--- config.mk ---
export PLATFORM = ihp-sg13g2
export DESIGN_NAME = fletcher_checksum_mc
export DESIGN_NICKNAME = d
export VERILOG_FILES = /design/src/rtl/fletcher_pkg.sv /design/src/rtl/fletcher_mod_add.sv /design/src/rtl/fletcher_checksum_mc.sv
export SDC_FILE = /design/constraint.sdc
export NUM_CORES = 1
export LEC_CHECK = 0
export ABC_AREA = 1
export CAP_MARGIN = 20
export CORE_ASPECT_RATIO = 1.25
export CORE_MARGIN = 25
export CORE_UTILIZATION = 55
export CTS_BUF_LIST = sg13g2_buf_8
export DETAILED_ROUTE_END_ITERATION = 12
export DONT_BUFFER_PORTS = 1
export GPL_TIMING_DRIVEN = 0
export PLACE_DENSITY = 0.73
export SYNTH_ARGS = -nofsm -noshare
export SYNTH_HDL_FRONTEND = slang
export SYNTH_SLANG_ARGS = --single-unit
--- constraint.sdc ---
create_clock -name clk -period 12.3 [get_ports clk]
set_input_delay 1.845 -clock clk [delete_from_list [all_inputs] [get_ports clk]]
set_output_delay 1.845 -clock clk [all_outputs]
set_load 0.005 [all_outputs]
--- src/rtl/fletcher_pkg.sv ---
// Shared definitions for the multi-channel Fletcher checksum engine:
// modular adder arithmetic and channel index sizing.
package fletcher_pkg;

    // Widest supported half-word; covers a 64-bit checksum.
    localparam int MaxH = 32;

    // Index width for a channel count. It is never zero, so a single channel still has a port bit.
    function automatic int chan_w(input int channels);
        return (channels > 1) ? $clog2(channels) : 1;
    endfunction

    // Sum of two fully reduced operands, taken mod 2^h-1. The result is never equal to 2^h-1.
    function automatic logic [MaxH-1:0] mod_m_add(input logic [MaxH-1:0] x,
                                                  input logic [MaxH-1:0] y,
                                                  input int              h);
        logic [MaxH:0] m;
        logic [MaxH:0] s;
        m = (MaxH+1)'((64'd1 << h) - 64'd1);
        s = {1'b0, x} + {1'b0, y};
        return (s >= m) ? MaxH'(s - m) : MaxH'(s);
    endfunction

endpackage

--- src/rtl/fletcher_mod_add.sv ---
// Combinational x + y mod 2^H-1 for reduced H-bit operands; used for both the A and B sums.
module fletcher_mod_add
    import fletcher_pkg::*;
#(
    parameter int H = 16
) (
    input  logic [H-1:0] x,
    input  logic [H-1:0] y,
    output logic [H-1:0] s
);

    logic [MaxH-1:0] sum_wide;
    logic            unused_hi;

    assign sum_wide  = mod_m_add(MaxH'(x), MaxH'(y), H);
    assign s         = sum_wide[H-1:0];
    // The upper bits of the shared-width result are always zero.
    assign unused_hi = ^sum_wide;

endmodule

--- src/rtl/fletcher_checksum_mc.sv ---
// Multi-channel streaming Fletcher checksum: per-channel (A,B) sums mod 2^H-1 and a single
// result register that holds {B,A}, the word count and the match flag until they are consumed.
module fletcher_checksum_mc
    import fletcher_pkg::*;
#(
    parameter int  Width    = 32,
    parameter int  Channels = 4,
    parameter int  CountW   = 16,
    localparam int H        = Width / 2,
    localparam int ChanW    = chan_w(Channels)
) (
    input  logic              clk,
    input  logic              rst,
    input  logic              in_valid,
    output logic              in_ready,
    input  logic [ChanW-1:0]  in_chan,
    input  logic [H-1:0]      in_data,
    input  logic              in_last,
    input  logic [Width-1:0]  in_expect,
    input  logic              clr_en,
    input  logic [ChanW-1:0]  clr_chan,
    output logic              res_valid,
    input  logic              res_ready,
    output logic [ChanW-1:0]  res_chan,
    output logic [Width-1:0]  res_sum,
    output logic [CountW-1:0] res_count,
    output logic              res_match
);

    localparam logic [H-1:0] ModM = '1;

    typedef struct packed {
        logic [ChanW-1:0]  chan;
        logic [Width-1:0]  sum;
        logic [CountW-1:0] count;
        logic              match;
    } res_t;

    logic [H-1:0]      a_q   [Channels];
    logic [H-1:0]      a_d   [Channels];
    logic [H-1:0]      b_q   [Channels];
    logic [H-1:0]      b_d   [Channels];
    logic [CountW-1:0] cnt_q [Channels];
    logic [CountW-1:0] cnt_d [Channels];
    res_t              res_q;
    res_t              res_d;
    logic              res_valid_q;
    logic              res_valid_d;

    logic              accept;
    logic              chan_ok;
    logic [H-1:0]      d_norm;
    logic [H-1:0]      a_cur;
    logic [H-1:0]      b_cur;
    logic [CountW-1:0] cnt_cur;
    logic [H-1:0]      a_new;
    logic [H-1:0]      b_new;
    logic [CountW-1:0] cnt_new;

    // A stalled result also blocks non-last beats, so stream order is preserved.
    assign in_ready = !res_valid_q || res_ready;
    assign accept   = in_valid && in_ready;
    assign d_norm   = (in_data == ModM) ? '0 : in_data;

    // Reads the addressed channel's sums. A clear in the same cycle makes the beat start from zero.
    always_comb begin
        // NOTE: every always_comb output gets a default before any branch, so no latch is inferred.
        chan_ok = 1'b0;
        a_cur   = '0;
        b_cur   = '0;
        cnt_cur = '0;
        for (int i = 0; i < Channels; i++) begin
            if (in_chan == ChanW'(i)) begin
                chan_ok = 1'b1;
                a_cur   = a_q[i];
                b_cur   = b_q[i];
                cnt_cur = cnt_q[i];
            end
        end
        if (clr_en && (clr_chan == in_chan)) begin
            a_cur   = '0;
            b_cur   = '0;
            cnt_cur = '0;
        end
    end

    assign cnt_new = (&cnt_cur) ? cnt_cur : cnt_cur + CountW'(1);

    fletcher_mod_add #(.H(H)) u_add_a (
        .x (a_cur),
        .y (d_norm),
        .s (a_new)
    );

    fletcher_mod_add #(.H(H)) u_add_b (
        .x (b_cur),
        .y (a_new),
        .s (b_new)
    );

    always_comb begin
        for (int i = 0; i < Channels; i++) begin
            a_d[i]   = a_q[i];
            b_d[i]   = b_q[i];
            cnt_d[i] = cnt_q[i];
            if (clr_en && (clr_chan == ChanW'(i))) begin
                a_d[i]   = '0;
                b_d[i]   = '0;
                cnt_d[i] = '0;
            end
            if (accept && (in_chan == ChanW'(i))) begin
                if (in_last) begin
                    a_d[i]   = '0;
                    b_d[i]   = '0;
                    cnt_d[i] = '0;
                end else begin
                    a_d[i]   = a_new;
                    b_d[i]   = b_new;
                    cnt_d[i] = cnt_new;
                end
            end
        end
    end

    // A new result takes priority over retiring the old one, so back-to-back results leave no gap.
    always_comb begin
        res_d       = res_q;
        res_valid_d = res_valid_q;
        if (accept && chan_ok && in_last) begin
            res_valid_d = 1'b1;
            res_d.chan  = in_chan;
            res_d.sum   = {b_new, a_new};
            res_d.count = cnt_new;
            res_d.match = ({b_new, a_new} == in_expect);
        end else if (res_ready) begin
            res_valid_d = 1'b0;
        end
    end

    always_ff @(posedge clk) begin
        // NOTE: state is updated with non-blocking assignments, so every flop samples pre-edge values.
        if (rst) begin
            // NOTE: the per-channel sums are plain flops, not RAM, so resetting the whole array is legal.
            a_q         <= '{default: '0};
            b_q         <= '{default: '0};
            cnt_q       <= '{default: '0};
            res_q       <= '0;
            res_valid_q <= 1'b0;
        end else begin
            a_q         <= a_d;
            b_q         <= b_d;
            cnt_q       <= cnt_d;
            res_q       <= res_d;
            res_valid_q <= res_valid_d;
        end
    end

    assign res_valid = res_valid_q;
    assign res_chan  = res_q.chan;
    assign res_sum   = res_q.sum;
    assign res_count = res_q.count;
    assign res_match = res_q.match;

endmodule

--- ihp-sg13g2_excerpts/config.mk ---
# Excerpt of ihp-sg13g2/config.mk
# A value set with ?= is a default, which the design's own settings replace.
export DONT_USE_CELLS += \
sg13g2_lgcp_1 \
sg13g2_sighold \
sg13g2_slgcp_1 \
sg13g2_dfrbp_2
export IO_PLACER_V ?= Metal2
export IO_PLACER_H ?= Metal3
export CORE_MARGIN ?= 17.5
export PLACE_DENSITY ?= 0.65
export MIN_ROUTING_LAYER    ?= Metal2
export MAX_ROUTING_LAYER    ?= Metal5
--- ihp-sg13g2_excerpts/tech.lef ---
# Excerpt of ihp-sg13g2/lef/sg13g2_tech.lef
LAYER Metal1
  TYPE ROUTING ;
  DIRECTION HORIZONTAL ;
  PITCH 0.42 ;
  WIDTH 0.16 ;
END Metal1
LAYER Metal2
  TYPE ROUTING ;
  DIRECTION VERTICAL ;
  PITCH 0.48 ;
  WIDTH 0.20 ;
END Metal2
LAYER Metal3
  TYPE ROUTING ;
  DIRECTION HORIZONTAL ;
  PITCH 0.42 ;
  WIDTH 0.20 ;
END Metal3
LAYER Metal4
  TYPE ROUTING ;
  DIRECTION VERTICAL ;
  PITCH 0.48 ;
  WIDTH 0.20 ;
END Metal4
LAYER Metal5
  TYPE ROUTING ;
  DIRECTION HORIZONTAL ;
  PITCH 0.42 ;
  WIDTH 0.20 ;
END Metal5
# Excerpt of ihp-sg13g2/lef/sg13g2_stdcell.lef
SITE CoreSite
  CLASS CORE ;
  SIZE 0.48 BY 3.78 ;
END CoreSite
--- ihp-sg13g2_excerpts/setRC.tcl ---
# Excerpt of ihp-sg13g2/setRC.tcl
# kohm/um and pF/um, for estimates until the routed wires are extracted.
set_layer_rc -layer Metal2 -resistance 2.53519E-03 -capacitance 1.69121E-04
set_layer_rc -layer Metal3 -resistance 1.54329E-03 -capacitance 1.82832E-04
set_layer_rc -layer Metal4 -resistance 6.31424E-04 -capacitance 1.66454E-04
set_layer_rc -layer Metal5 -resistance 6.84051E-04 -capacitance 8.57431E-05
set_wire_rc -signal -resistance 2.07259E-03 -capacitance 1.73072E-04
set_wire_rc -clock -resistance 2.48603E-03 -capacitance 1.44812E-04
--- ihp-sg13g2_excerpts/cells.lib ---
/* An excerpt, not the whole library; the values are those that the flow read. Cells: for some kinds
   of gate, the type with the most total area after synthesis of run 1. It also covers part of the
   worst setup path after synthesis of run 1. Some of that path's arcs have their delay table, with
   only the index points near the path's slews and loads. The other tables are samples, cut to their
   first index points. Everything else is left out. */
/* ihp-sg13g2/lib/sg13g2_stdcell_typ_1p20V_25C.lib */
library (sg13g2_stdcell_typ_1p20V_25C) {
  delay_model : table_lookup;
  capacitive_load_unit (1,pf);
  leakage_power_unit : "1pW";
  time_unit : "1ns";
  voltage_unit : "1V";
  input_threshold_pct_fall : 50;
  input_threshold_pct_rise : 50;
  nom_temperature : 25;
  nom_voltage : 1.2;
  output_threshold_pct_fall : 50;
  output_threshold_pct_rise : 50;
  slew_lower_threshold_pct_fall : 20;
  slew_lower_threshold_pct_rise : 20;
  slew_upper_threshold_pct_fall : 80;
  slew_upper_threshold_pct_rise : 80;
  operating_conditions (sg13g2_stdcell_typ_1p20V_25C) {
    process : 1;
    temperature : 25;
    voltage : 1.2;
  }
  lu_table_template (TIMING_DELAY_7x7ds1) {
    variable_1 : input_net_transition;
    variable_2 : total_output_net_capacitance;
  }
  power_lut_template (passive_POWER_7x1ds1) {
    variable_1 : input_transition_time;
  }
  cell (sg13g2_a21oi_1) {
    area : 9.072;
    pin (Y) {
      direction : "output";
      function : "!((A1*A2)+B1)";
      timing () {
        related_pin : "A1";
        timing_sense : negative_unate;
        timing_type : combinational;
        cell_rise (TIMING_DELAY_7x7ds1) {
          index_1 ("0.0186, 0.0966, 0.174");
          index_2 ("0.001, 0.0234, 0.039");
          values ( \
            "0.0469102, 0.178703, 0.268736", \
            "0.0726478, 0.211162, 0.301619", \
            "0.0867366, 0.238452, 0.33006" \
          );
        }
      }
    }
    pin (A1) {
      direction : "input";
      capacitance : 0.00301392;
    }
    pin (A2) {
      direction : "input";
      capacitance : 0.00304949;
    }
    pin (B1) {
      direction : "input";
      capacitance : 0.00287829;
    }
  }
  cell (sg13g2_a22oi_1) {
    area : 10.8486;
    cell_leakage_power : 138.865;
    pin (Y) {
      direction : "output";
      function : "!((A1*A2)+(B1*B2))";
    }
    pin (A1) {
      direction : "input";
      capacitance : 0.00310361;
    }
    pin (A2) {
      direction : "input";
      capacitance : 0.00309569;
    }
    pin (B1) {
      direction : "input";
      capacitance : 0.00303787;
    }
    pin (B2) {
      direction : "input";
      capacitance : 0.00301539;
    }
  }
  cell (sg13g2_buf_1) {
    area : 7.2576;
    cell_leakage_power : 110.317;
    pin (X) {
      direction : "output";
      function : "A";
    }
    pin (A) {
      direction : "input";
      capacitance : 0.00226339;
    }
  }
  cell (sg13g2_dfrbpq_1) {
    area : 48.9888;
    cell_leakage_power : 510.516;
    pin (Q) {
      direction : "output";
      function : "IQ";
    }
    pin (CLK) {
      direction : "input";
      capacitance : 0.00276968;
      internal_power () {
        rise_power (passive_POWER_7x1ds1) {
          index_1 ("0.0186, 0.0966");
          values ( \
            "0.0110468, 0.0106605" \
          );
        }
      }
    }
    pin (D) {
      direction : "input";
      capacitance : 0.00141962;
    }
    pin (RESET_B) {
      direction : "input";
      capacitance : 0.00508666;
    }
    ff (IQ,IQN) {
      clear : "RESET_B'";
      clocked_on : "CLK";
      next_state : "D";
    }
  }
  cell (sg13g2_nand2_1) {
    area : 7.2576;
    cell_leakage_power : 81.2456;
    pin (Y) {
      direction : "output";
      function : "!(A*B)";
    }
    pin (A) {
      direction : "input";
      capacitance : 0.00288593;
    }
    pin (B) {
      direction : "input";
      capacitance : 0.00297812;
    }
  }
  cell (sg13g2_nand2_2) {
    area : 10.8864;
    pin (Y) {
      direction : "output";
      function : "!(A*B)";
      timing () {
        related_pin : "A";
        timing_sense : negative_unate;
        timing_type : combinational;
        cell_fall (TIMING_DELAY_7x7ds1) {
          index_1 ("0.0186, 0.0966, 0.174");
          index_2 ("0.001, 0.0468");
          values ( \
            "0.027759, 0.128487", \
            "0.0486642, 0.169885", \
            "0.0604594, 0.205843" \
          );
        }
      }
    }
    pin (A) {
      direction : "input";
      capacitance : 0.00559162;
    }
    pin (B) {
      direction : "input";
      capacitance : 0.00571313;
    }
  }
  cell (sg13g2_nor2_1) {
    area : 7.2576;
    cell_leakage_power : 82.9235;
    pin (Y) {
      direction : "output";
      function : "!(A+B)";
    }
    pin (A) {
      direction : "input";
      capacitance : 0.00304068;
    }
    pin (B) {
      direction : "input";
      capacitance : 0.00291906;
    }
  }
  cell (sg13g2_nor2b_1) {
    area : 9.072;
    pin (Y) {
      direction : "output";
      function : "!(A+!B_N)";
      timing () {
        related_pin : "B_N";
        timing_sense : positive_unate;
        timing_type : combinational;
        cell_rise (TIMING_DELAY_7x7ds1) {
          index_1 ("0.0186, 0.0966");
          index_2 ("0.001, 0.0234, 0.039");
          values ( \
            "0.0718906, 0.203199, 0.292994", \
            "0.105429, 0.236985, 0.327056" \
          );
        }
      }
    }
    pin (A) {
      direction : "input";
      capacitance : 0.00292348;
    }
    pin (B_N) {
      direction : "input";
      capacitance : 0.00226593;
    }
  }
  cell (sg13g2_xnor2_1) {
    area : 14.5152;
    pin (Y) {
      direction : "output";
      function : "!(A^B)";
      timing () {
        related_pin : "A";
        timing_sense : non_unate;
        timing_type : combinational;
        cell_rise (TIMING_DELAY_7x7ds1) {
          index_1 ("0.0186, 0.0966");
          index_2 ("0.001, 0.0234");
          values ( \
            "0.0543961, 0.186415", \
            "0.0819378, 0.218583" \
          );
        }
      }
    }
    pin (A) {
      direction : "input";
      capacitance : 0.00562179;
    }
    pin (B) {
      direction : "input";
      capacitance : 0.00508831;
    }
  }
}
Cells and area after synthesis of run 1, for the excerpt's cell types.
Cells by type: dfrbpq_1 (number 244, total area 11953.3 sq um); nand2_1 (number 337, total area 2445.8 sq um); a22oi_1 (number 214, total area 2321.6 sq um); nor2_1 (number 240, total area 1741.8 sq um); a21oi_1 (number 168, total area 1524.1 sq um); buf_1 (number 98, total area 711.2 sq um); nand2_2 (number 43, total area 468.1 sq um); xnor2_1 (number 32, total area 464.5 sq um); nor2b_1 (number 25, total area 226.8 sq um); types not in the excerpt (23) (number 374, total area 3387.5 sq um); total (number 1775, total area 25244.7 sq um).

Slew, load and delay along the worst setup path after synthesis of run 1. Ideal clock, no wire load.

Kind: input-to-reg. Arrival at the input port: 1.8450 ns.

Arc by arc: nand2_1 (arc B->Y, edges rise->fall, input slew 0.0000 ns, fanout 1, load capacitance 0.0031 pF, arc delay 0.0375 ns); nor2_1 (arc A->Y, edges fall->rise, input slew 0.0274 ns, fanout 1, load capacitance 0.0031 pF, arc delay 0.0570 ns); nand2_1 (arc B->Y, edges rise->fall, input slew 0.0457 ns, fanout 1, load capacitance 0.0058 pF, arc delay 0.0647 ns); nor2_2 (arc A->Y, edges fall->rise, input slew 0.0496 ns, fanout 2, load capacitance 0.0117 pF, arc delay 0.0820 ns); buf_8 (arc A->X, edges rise->rise, input slew 0.0700 ns, fanout 10, load capacitance 0.0406 pF, arc delay 0.0964 ns); inv_4 (arc A->Y, edges rise->fall, input slew 0.0356 ns, fanout 10, load capacitance 0.0285 pF, arc delay 0.0382 ns); nand2_1 (arc A->Y, edges fall->rise, input slew 0.0304 ns, fanout 2, load capacitance 0.0079 pF, arc delay 0.0468 ns); xnor2_1 (arc A->Y, edges rise->rise, input slew 0.0440 ns, fanout 3, load capacitance 0.0120 pF, arc delay 0.1290 ns); nand3_1 (arc C->Y, edges rise->fall, input slew 0.1359 ns, fanout 1, load capacitance 0.0028 pF, arc delay 0.1035 ns); nand2_1 (arc A->Y, edges fall->rise, input slew 0.0702 ns, fanout 2, load capacitance 0.0108 pF, arc delay 0.0709 ns); nand2_2 (arc A->Y, edges rise->fall, input slew 0.0621 ns, fanout 1, load capacitance 0.0055 pF, arc delay 0.0504 ns); nand2_2 (arc A->Y, edges fall->rise, input slew 0.0415 ns, fanout 2, load capacitance 0.0109 pF, arc delay 0.0417 ns); (+32 left out); nor2b_1 (arc B_N->Y, edges rise->rise, input slew 0.0322 ns, fanout 1, load capacitance 0.0057 pF, arc delay 0.1052 ns); nand2_2 (arc A->Y, edges rise->fall, input slew 0.0755 ns, fanout 2, load capacitance 0.0083 pF, arc delay 0.0616 ns); nand2_2 (arc A->Y, edges fall->rise, input slew 0.0470 ns, fanout 6, load capacitance 0.0236 pF, arc delay 0.0642 ns); buf_8 (arc A->X, edges rise->rise, input slew 0.0644 ns, fanout 10, load capacitance 0.0348 pF, arc delay 0.0914 ns); nand3_1 (arc A->Y, edges rise->fall, input slew 0.0326 ns, fanout 3, load capacitance 0.0086 pF, arc delay 0.0952 ns); nand2_1 (arc A->Y, edges fall->rise, input slew 0.1376 ns, fanout 1, load capacitance 0.0029 pF, arc delay 0.0577 ns); nand2_1 (arc A->Y, edges rise->fall, input slew 0.0453 ns, fanout 3, load capacitance 0.0136 pF, arc delay 0.0942 ns); xor2_1 (arc B->X, edges fall->rise, input slew 0.0903 ns, fanout 1, load capacitance 0.0029 pF, arc delay 0.0865 ns); nand2_1 (arc A->Y, edges rise->fall, input slew 0.0525 ns, fanout 1, load capacitance 0.0028 pF, arc delay 0.0485 ns); nor2_1 (arc B->Y, edges fall->rise, input slew 0.0353 ns, fanout 1, load capacitance 0.0031 pF, arc delay 0.0530 ns); nand3_1 (arc C->Y, edges rise->fall, input slew 0.0475 ns, fanout 1, load capacitance 0.0030 pF, arc delay 0.0792 ns); a21oi_1 (arc A1->Y, edges fall->rise, input slew 0.0547 ns, fanout 1, load capacitance 0.0014 pF, arc delay 0.0613 ns).

Arrival: 5.8902 ns. Required time: 12.1736 ns. Slack: 6.2834 ns.

==> reports/qor.csv, run 1 <==
stage;metric;value;unit
status;status;completed;
power_and_ir_drop;Pint;0.00139;W
global_route;largest net degree at the start of global routing;9;
critical_path;CP arrival;7.83;ns
clocking;Clock transition at path regs;0.03;ns
clocking;CTS sink count;244;
critical_path;Buf+Inv Stages, Crit Path;10;
timing;maximum clock rate;130;MHz
power_and_ir_drop;VDD IR max;0.00179;V
clocking;clock root buffer;buf_8;
synth;Mapped Cells;1775;
drt;routed vias;14047;
drt;routed wl Metal4;7.32;mm
global_route;first-pass GRT wire length;99.4;mm
critical_path;Crit path max-delay family;simple AND/OR/NAND/NOR gates;
floorplanning;num tapcells;0;
floorplanning;Cell Rows;62;
power_and_ir_drop;total power;0.00172;W
job;Max Cap Viol;0;
global_route;initial antenna violation count;0;
cells_and_area;layout cell share with drive strength beyond 1;6.03;%
synth;post-synthesis sequential area ratio;47.3;%
global_route;All-Layer GR Usage;12.6;%
clocking;CTS tree;built;
synth;Yosys warning total;1;
timing;Final setup viols;0;
cells_and_area;final core utilization;64.4;%
clocking;postcts setup bufs;0;
drt;Metal2 Wirelength;32.5;mm
synth;post-synth cell types;32;
drt;DR WL Metal3;28.4;mm
placed_design;GPL Wtd Cong;0.533;
clocking;post-cts sizing count;0;
critical_path;Critical-path top delay cell;xnor2_1;
timing;max-fanout violation count;0;
timing;Worst Clk Skew;0.0100;ns
cells_and_area;Finished Layout Cells;2172;
timing;Worst-Margin Slew;0.481;ns
clocking;H-tree levels;3;
critical_path;WS Path Type;input port to register;
power_and_ir_drop;Clk pwr share;26.5;%
drt;drt first-iter violations;1048;
power_and_ir_drop;Logic pwr share;9.4;%
drt;DRT antenna net count;0;
cells_and_area;Reg area;12000;um^2
clocking;Max clock buf depth;3;
drt;first-pass iteration count of the detailed router;5;
placed_design;Placed Cells;2129;
placed_design;IO Port Bufs;0;
floorplanning;Initial Utilization;56.4;%
floorplanning;CORE AREA;44800;um^2
cells_and_area;antenna cell count;0;
critical_path;Worst EP required;12.45;ns
timing;final worst path period share;62.4;%
power_and_ir_drop;power per cell area;59.8;nW/um^2
floorplanning;Die Span Y;290;um
critical_path;register-to-register setup slack;6.58;ns
timing;setup TNS;0;ns
floorplanning;I/O Pins;111;
global_route;gr ovfl total;0;
power_and_ir_drop;Leakage;1100;nW
synth;#FFs+latches synth;244;
timing;Slew HR;80.8;%
timing;Final Max Slew Viols;0;
timing;Final Hold Vio Count;0;
global_route;vias in the first global route;13002;
clocking;Inserted Clock Buffers;40;
min_path;Hold Crit Class;register to register;
placed_design;HPWL after DPL;55.9;mm
clocking;clock latency at the later pin of the worst-skew pair;0.28;ns
critical_path;crit-path most repeated cell;nand2_1;
cells_and_area;Final Net Count;2229;
cells_and_area;Multi-input gate area;11700;um^2
critical_path;crit path launch type;input port;
critical_path;Crit. End Element;register;
drt;Residual DRC;0;
power_and_ir_drop;sw frac;19.3;%
power_and_ir_drop;Sequential Power Share;64.1;%
synth;Mapped Area;25300;um^2
cells_and_area;fillcell total;2383;
drt;Routed WL;68.4;mm
floorplanning;chip width;242;um
critical_path;crit path max fanout;8;
drt;Routed WL per cell;31.5;um
clocking;post-cts hold buffer count;0;
floorplanning;die area;70000;um^2
power_and_ir_drop;P_sw;0.000332;W
timing;minimum clock period after layout;7.68;ns
cells_and_area;area grow syn2layout;14.1;%
synth;syn avg cell area;14.2;um^2
timing;RSZ-0062 raised after global routing;false;
drt;vias per inst;6.47;
critical_path;slowest cell delay on critical path;0.28;ns
[logic make-up after synthesis]
group           synth area share [%]
xor+xnor                        2.64
simple gates                    25.4
compound gates                  18.3
flops                           47.3
other cells                   0.0287
buf+inv                         6.30
[power by group through the flow]
| stage | clock network (W) | registers, W | logic [W] |
|---|---|---|---|
| 2_1_floorplan | 0 | 0.00111 | 0.0000993 |
| 3_5_place_dp | 0 | 0.00112 | 0.000157 |
| 3_3_place_gp | 0 | 0.00112 | 0.000142 |
| 4_1_cts | 0.000456 | 0.00111 | 0.000157 |
| 5_1_grt | 0.000483 | 0.00111 | 0.000176 |
| 6_report | 0.000457 | 0.00111 | 0.000162 |
[worst register-to-register path, delay by kind of cell (launching register included)]
family                    cells  stage delay (ns)
buffers and inverters         6             0.76
and+or+nand+nor              44             3.80
AOI/OAI and AO/OA             2             0.31
DFF                           1             0.19
xor gates and xnor gates      3             0.54
[layout by cell type (no fill, tap or decap), types with 5 or more instances in the layout]
cell and count:
nor2b_1 25, tiehi 244, and2_1 11, buf_4 11, nand3_1 55, nor3_1 10
xor2_1 14, nand3b_1 6, buf_1 209, nand2_1 337, a21o_1 8, inv_1 104
nand4_1 10, a21oi_1 168, nor2_2 16, nand2_2 43, nor2_1 240, xnor2_1 32
o21ai_1 68, nor2b_2 5, a22oi_1 214, buf_8 46, dfrbpq_1 244, nand2b_1 32
[final cells by class]
class | count | area share, %
Tie cell | 244 | 6.14
Clock inverter | 1 | 0.0189
Buffer | 114 | 3.40
Sequential cell | 244 | 41.5
Inverter | 109 | 2.12
Clock buffer | 42 | 3.44
Multi-Input combinational cell | 1307 | 40.6
Timing Repair Buffer | 111 | 2.80
[cells in the mapped netlist]
library cell | count | area [um^2]
and3_1 | 4 | 50.8
nor2b_2 | 5 | 63.5
nand3b_1 | 6 | 76.2
buf_4 | 11 | 160
nor4_1 | 2 | 21.8
a21o_1 | 8 | 102
o21ai_1 | 68 | 617
nor2b_1 | 25 | 227
and2_1 | 11 | 99.8
nor2_2 | 16 | 174
nor2_1 | 240 | 1740
dfrbpq_1 | 244 | 12000
buf_1 | 98 | 711
nand2b_1 | 32 | 290
xor2_1 | 14 | 203
buf_8 | 4 | 94.3
nand2b_2 | 3 | 43.5
inv_2 | 4 | 29.0
inv_4 | 2 | 21.8
dlygate4sd2_1 | 1 | 14.5
nor3_1 | 10 | 90.7
nand4_1 | 10 | 109
xnor2_1 | 32 | 464
a22oi_1 | 214 | 2320
inv_1 | 103 | 561
nand2_2 | 43 | 468
a21oi_1 | 168 | 1520
nor3_2 | 1 | 16.3
a221oi_1 | 3 | 43.5
tiehi | 1 | 7.26
nand2_1 | 337 | 2450
nand3_1 | 55 | 499
[final timing paths]
path / cells past startpoint / startpoint / endpoint
setup reg to reg: 55 / a_q[16]$_SDFFE_PP0P_ / res_match$_SDFFE_PP0P_
setup / recovery: 59 / in_data[8] / res_match$_SDFFE_PP0P_
hold / removal: 2 / cnt_q[57]$_SDFFE_PP0P_ / cnt_q[57]$_SDFFE_PP0P_
hold reg to reg: 2 / cnt_q[57]$_SDFFE_PP0P_ / cnt_q[57]$_SDFFE_PP0P_
[metal layers]
| metal | global-route usage (%) | vias up | part of all wire [%] |
|---|---|---|---|
| Metal1 | - | 6755 | - |
| Metal2 | 31.4 | 6497 | 48 |
| Metal3 | 18.4 | 784 | 41 |
| Metal4 | 1.84 | 11 | 11 |
| Metal5 | 0.0645 | - | 0.31 |
[sequential cells by signal, indices dropped and copies added (netlist names)]
register	cells
a_q	64
b_q	64
cnt_q	64
res_chan	2
res_count	16
res_match	1
res_sum	32
res_valid	1
[stage by stage]
step | setup slack, ns | instance area, um^2 | hold slack [ns]
after floorplan | 6.28 | 27000 | 0.284
after global placement | 5.05 | 27000 | 0.293
after detailed placement | 4.37 | 27800 | 0.298
after CTS | 4.64 | 28800 | 0.308
after global routing | 3.91 | 28800 | 0.318
final | 4.62 | 28800 | 0.307
Note: power is estimated with default switching activity, not from simulation.
==> run 2: changes to the inputs <==
ABC_AREA = 0   (was 1)
PLACE_DENSITY = 0.72   (was 0.73)
clock period = 7.8 ns   (was 12.3 ns; I/O delays follow)
==> reports/qor.csv, run 2 <==
stage;metric;value;unit
status;status;completed;
floorplanning;Initial Utilization;55.7;%
global_route;initial antenna violation count;0;
power_and_ir_drop;Pint;0.00229;W
synth;Synth Flop Type;dfrbpq_1;
clocking;Clock transition at path regs;0.03;ns
cells_and_area;area grow syn2layout;12.3;%
power_and_ir_drop;Logic pwr share;15.6;%
synth;synth top area cells;dfrbpq_1, nor2_1, a22oi_1, mux4_1, buf_1;
cells_and_area;Finished Layout Cells;2557;
cells_and_area;fillcell total;3078;
critical_path;Crit path max-delay family;buffers and inverters;
critical_path;crit path launch type;input port;
synth;Mapped Cells;2122;
clocking;clock root buffer;buf_8;
critical_path;r2r startpoint;a_q[4]$_SDFFE_PP0P_;
cells_and_area;final core utilization;62.6;%
floorplanning;I/O Pins;111;
drt;routed vias;17555;
synth;Mapped Area;31500;um^2
floorplanning;die area;83800;um^2
critical_path;slowest cell delay on critical path;0.24;ns
timing;setup TNS;0;ns
timing;Final Hold Vio Count;0;
global_route;largest net degree at the start of global routing;9;
power_and_ir_drop;Sequential Power Share;59.9;%
synth;Synth top area share;38.0;%
min_path;min-delay src;b_q[27]$_SDFFE_PP0P_;
synth;Yosys warning total;1;
critical_path;Critical-path top delay cell;or4_1;
floorplanning;CORE AREA;56500;um^2
timing;Worst-Margin Slew;0.485;ns
drt;Routed WL;86.7;mm
floorplanning;chip width;264;um
cells_and_area;most frequent cells in the layout;nor2_1, buf_1, dfrbpq_1, tiehi, a22oi_1;
drt;drt first-iter violations;1533;
critical_path;Crit. End Element;register;
clocking;CTS tree;built;
drt;DR WL Metal3;34.0;mm
synth;post-synth cell types;40;
min_path;Hold Crit Class;register to register;
power_and_ir_drop;P_sw;0.000622;W
cells_and_area;layout cell share with drive strength beyond 1;7.04;%
placed_design;Placed Cells;2506;
synth;top-count cell post-synth;nor2_1;
timing;final worst path period share;94.8;%
clocking;CTS sink count;244;
power_and_ir_drop;Leakage;1460;nW
placed_design;IO Port Bufs;0;
synth;synth cell count leaders;nor2_1, dfrbpq_1, a22oi_1, buf_1, nand2_1;
clocking;H-tree levels;3;
critical_path;Buf+Inv Stages, Crit Path;31;
synth;post-synthesis sequential area ratio;38.0;%
power_and_ir_drop;Clk pwr share;24.5;%
global_route;vias in the first global route;16552;
drt;vias per inst;6.87;
drt;Residual DRC;0;
global_route;All-Layer GR Usage;13.3;%
critical_path;WS Path Type;input port to register;
clocking;Max clock buf depth;3;
synth;#FFs+latches synth;244;
drt;Metal2 Wirelength;43.7;mm
floorplanning;Cell Rows;70;
timing;Final Max Slew Viols;0;
cells_and_area;antenna cell count;0;
timing;final worst setup slack;0.405;ns
floorplanning;Die Span Y;318;um
clocking;post-cts hold buffer count;0;
critical_path;crit path max fanout;8;
cells_and_area;Final Net Count;2615;
placed_design;HPWL after DPL;71.0;mm
cells_and_area;biggest regs;a_q: 64 flops, b_q: 64 flops, cnt_q: 64 flops;
floorplanning;num tapcells;0;
placed_design;GPL Wtd Cong;0.494;
timing;Final setup viols;0;
job;Max Cap Viol;0;
drt;routed wl Metal4;8.86;mm
power_and_ir_drop;power per cell area;82.3;nW/um^2
clocking;Inserted Clock Buffers;40;
global_route;gr ovfl total;0;
timing;maximum clock rate;135;MHz
critical_path;Setup crit start;in_chan[0];
critical_path;Worst EP required;7.95;ns
timing;RSZ-0062 raised after global routing;false;
clocking;clock latency at the later pin of the worst-skew pair;0.28;ns
global_route;first-pass GRT wire length;127;mm
synth;Yosys top cell by area;dfrbpq_1;
placed_design;pre-CTS setup slack;-0.528;ns
cells_and_area;commonest non-fill, non-tap cell in the layout;nor2_1;
timing;max-fanout violation count;0;
timing;Worst Hold Slack;0.289;ns
critical_path;CP arrival;7.55;ns
drt;DRT antenna net count;0;
power_and_ir_drop;VDD IR max;0.00228;V
drt;first-pass iteration count of the detailed router;5;
drt;Routed WL per cell;33.9;um
timing;Worst Clk Skew;0.00773;ns
timing;minimum clock period after layout;7.39;ns
synth;syn avg cell area;14.8;um^2
timing;Slew HR;80.6;%
power_and_ir_drop;sw frac;21.4;%
-- run 2: power by group through the flow --
stage | clock [W] | combinational, W | sequential, W
4_1_cts | 0.000708 | 0.000440 | 0.00174
3_5_place_dp | 0 | 0.000438 | 0.00176
2_1_floorplan | 0 | 0.000301 | 0.00175
5_1_grt | 0.000751 | 0.000494 | 0.00174
6_report | 0.000713 | 0.000456 | 0.00174
3_3_place_gp | 0 | 0.000407 | 0.00176
-- run 2: final timing paths --
path / endpoint / slack (ns) / cells after the start
worst max-delay path: b_q[62]$_SDFFE_PP0P_ / 0.41 / 53
worst min-delay path: b_q[27]$_SDFFE_PP0P_ / 0.29 / 2
worst max register to register: b_q[62]$_SDFFE_PP0P_ / 2.08 / 43
worst min register to register: b_q[27]$_SDFFE_PP0P_ / 0.29 / 2
-- run 2: final cells by class --
| class | count | area, um^2 | area share (%) |
|---|---|---|---|
| Sequential cell | 244 | 12000 | 33.8 |
| Timing Repair Buffer | 150 | 1130 | 3.19 |
| Multi-Input combinational cell | 1543 | 16400 | 46.4 |
| Tie cell | 244 | 1770 | 5.01 |
| Inverter | 49 | 267 | 0.754 |
| Clock buffer | 41 | 967 | 2.73 |
| Buffer | 285 | 2860 | 8.10 |
| Clock inverter | 1 | 10.9 | 0.0308 |
-- run 2: metal layers --
layer | vias to the layer above | part of all wire (%) | track usage (%)
Metal3 | 984 | 39 | 18.6
Metal4 | 15 | 10 | 1.67
Metal5 | - | 0.11 | 0
Metal1 | 8274 | - | -
Metal2 | 8282 | 50 | 34.7
-- run 2: logic make-up after synthesis --
group | after synthesis | synth area share (%)
other | 1 | 0.0230
flip-flops | 244 | 38.0
buffers and inverters | 334 | 9.95
XOR/XNOR | 97 | 4.47
AND/OR/NAND/NOR | 884 | 24.0
AO/OA/AOI/OAI | 489 | 16.5
multiplexers | 73 | 7.12
-- run 2: timing repair --
| item | CTS | global route |
|---|---|---|
| setup buffers | 0 | 9 |
| setup endpoints to repair | 36 | 80 |
| gates resized for setup | 2 | 8 |
| pin swaps | 0 | 5 |
-- run 2: metrics by stage --
stage | cell area [um^2] | total power (W)
6_report | 35400 | 0.00291
5_1_grt | 35400 | 0.00299
4_1_cts | 35300 | 0.00289
3_5_place_dp | 34300 | 0.00220
3_3_place_gp | 33300 | 0.00217
2_1_floorplan | 33300 | 0.00205
-- run 2: worst reg2reg max path, delay by kind of cell, from the launching register on --
kind,cells,stage delay [ns]
flops,1,0.19
mux,1,0.18
xor+xnor,2,0.35
compound gates,14,1.66
buf+inv,21,2.43
simple gates,5,0.81
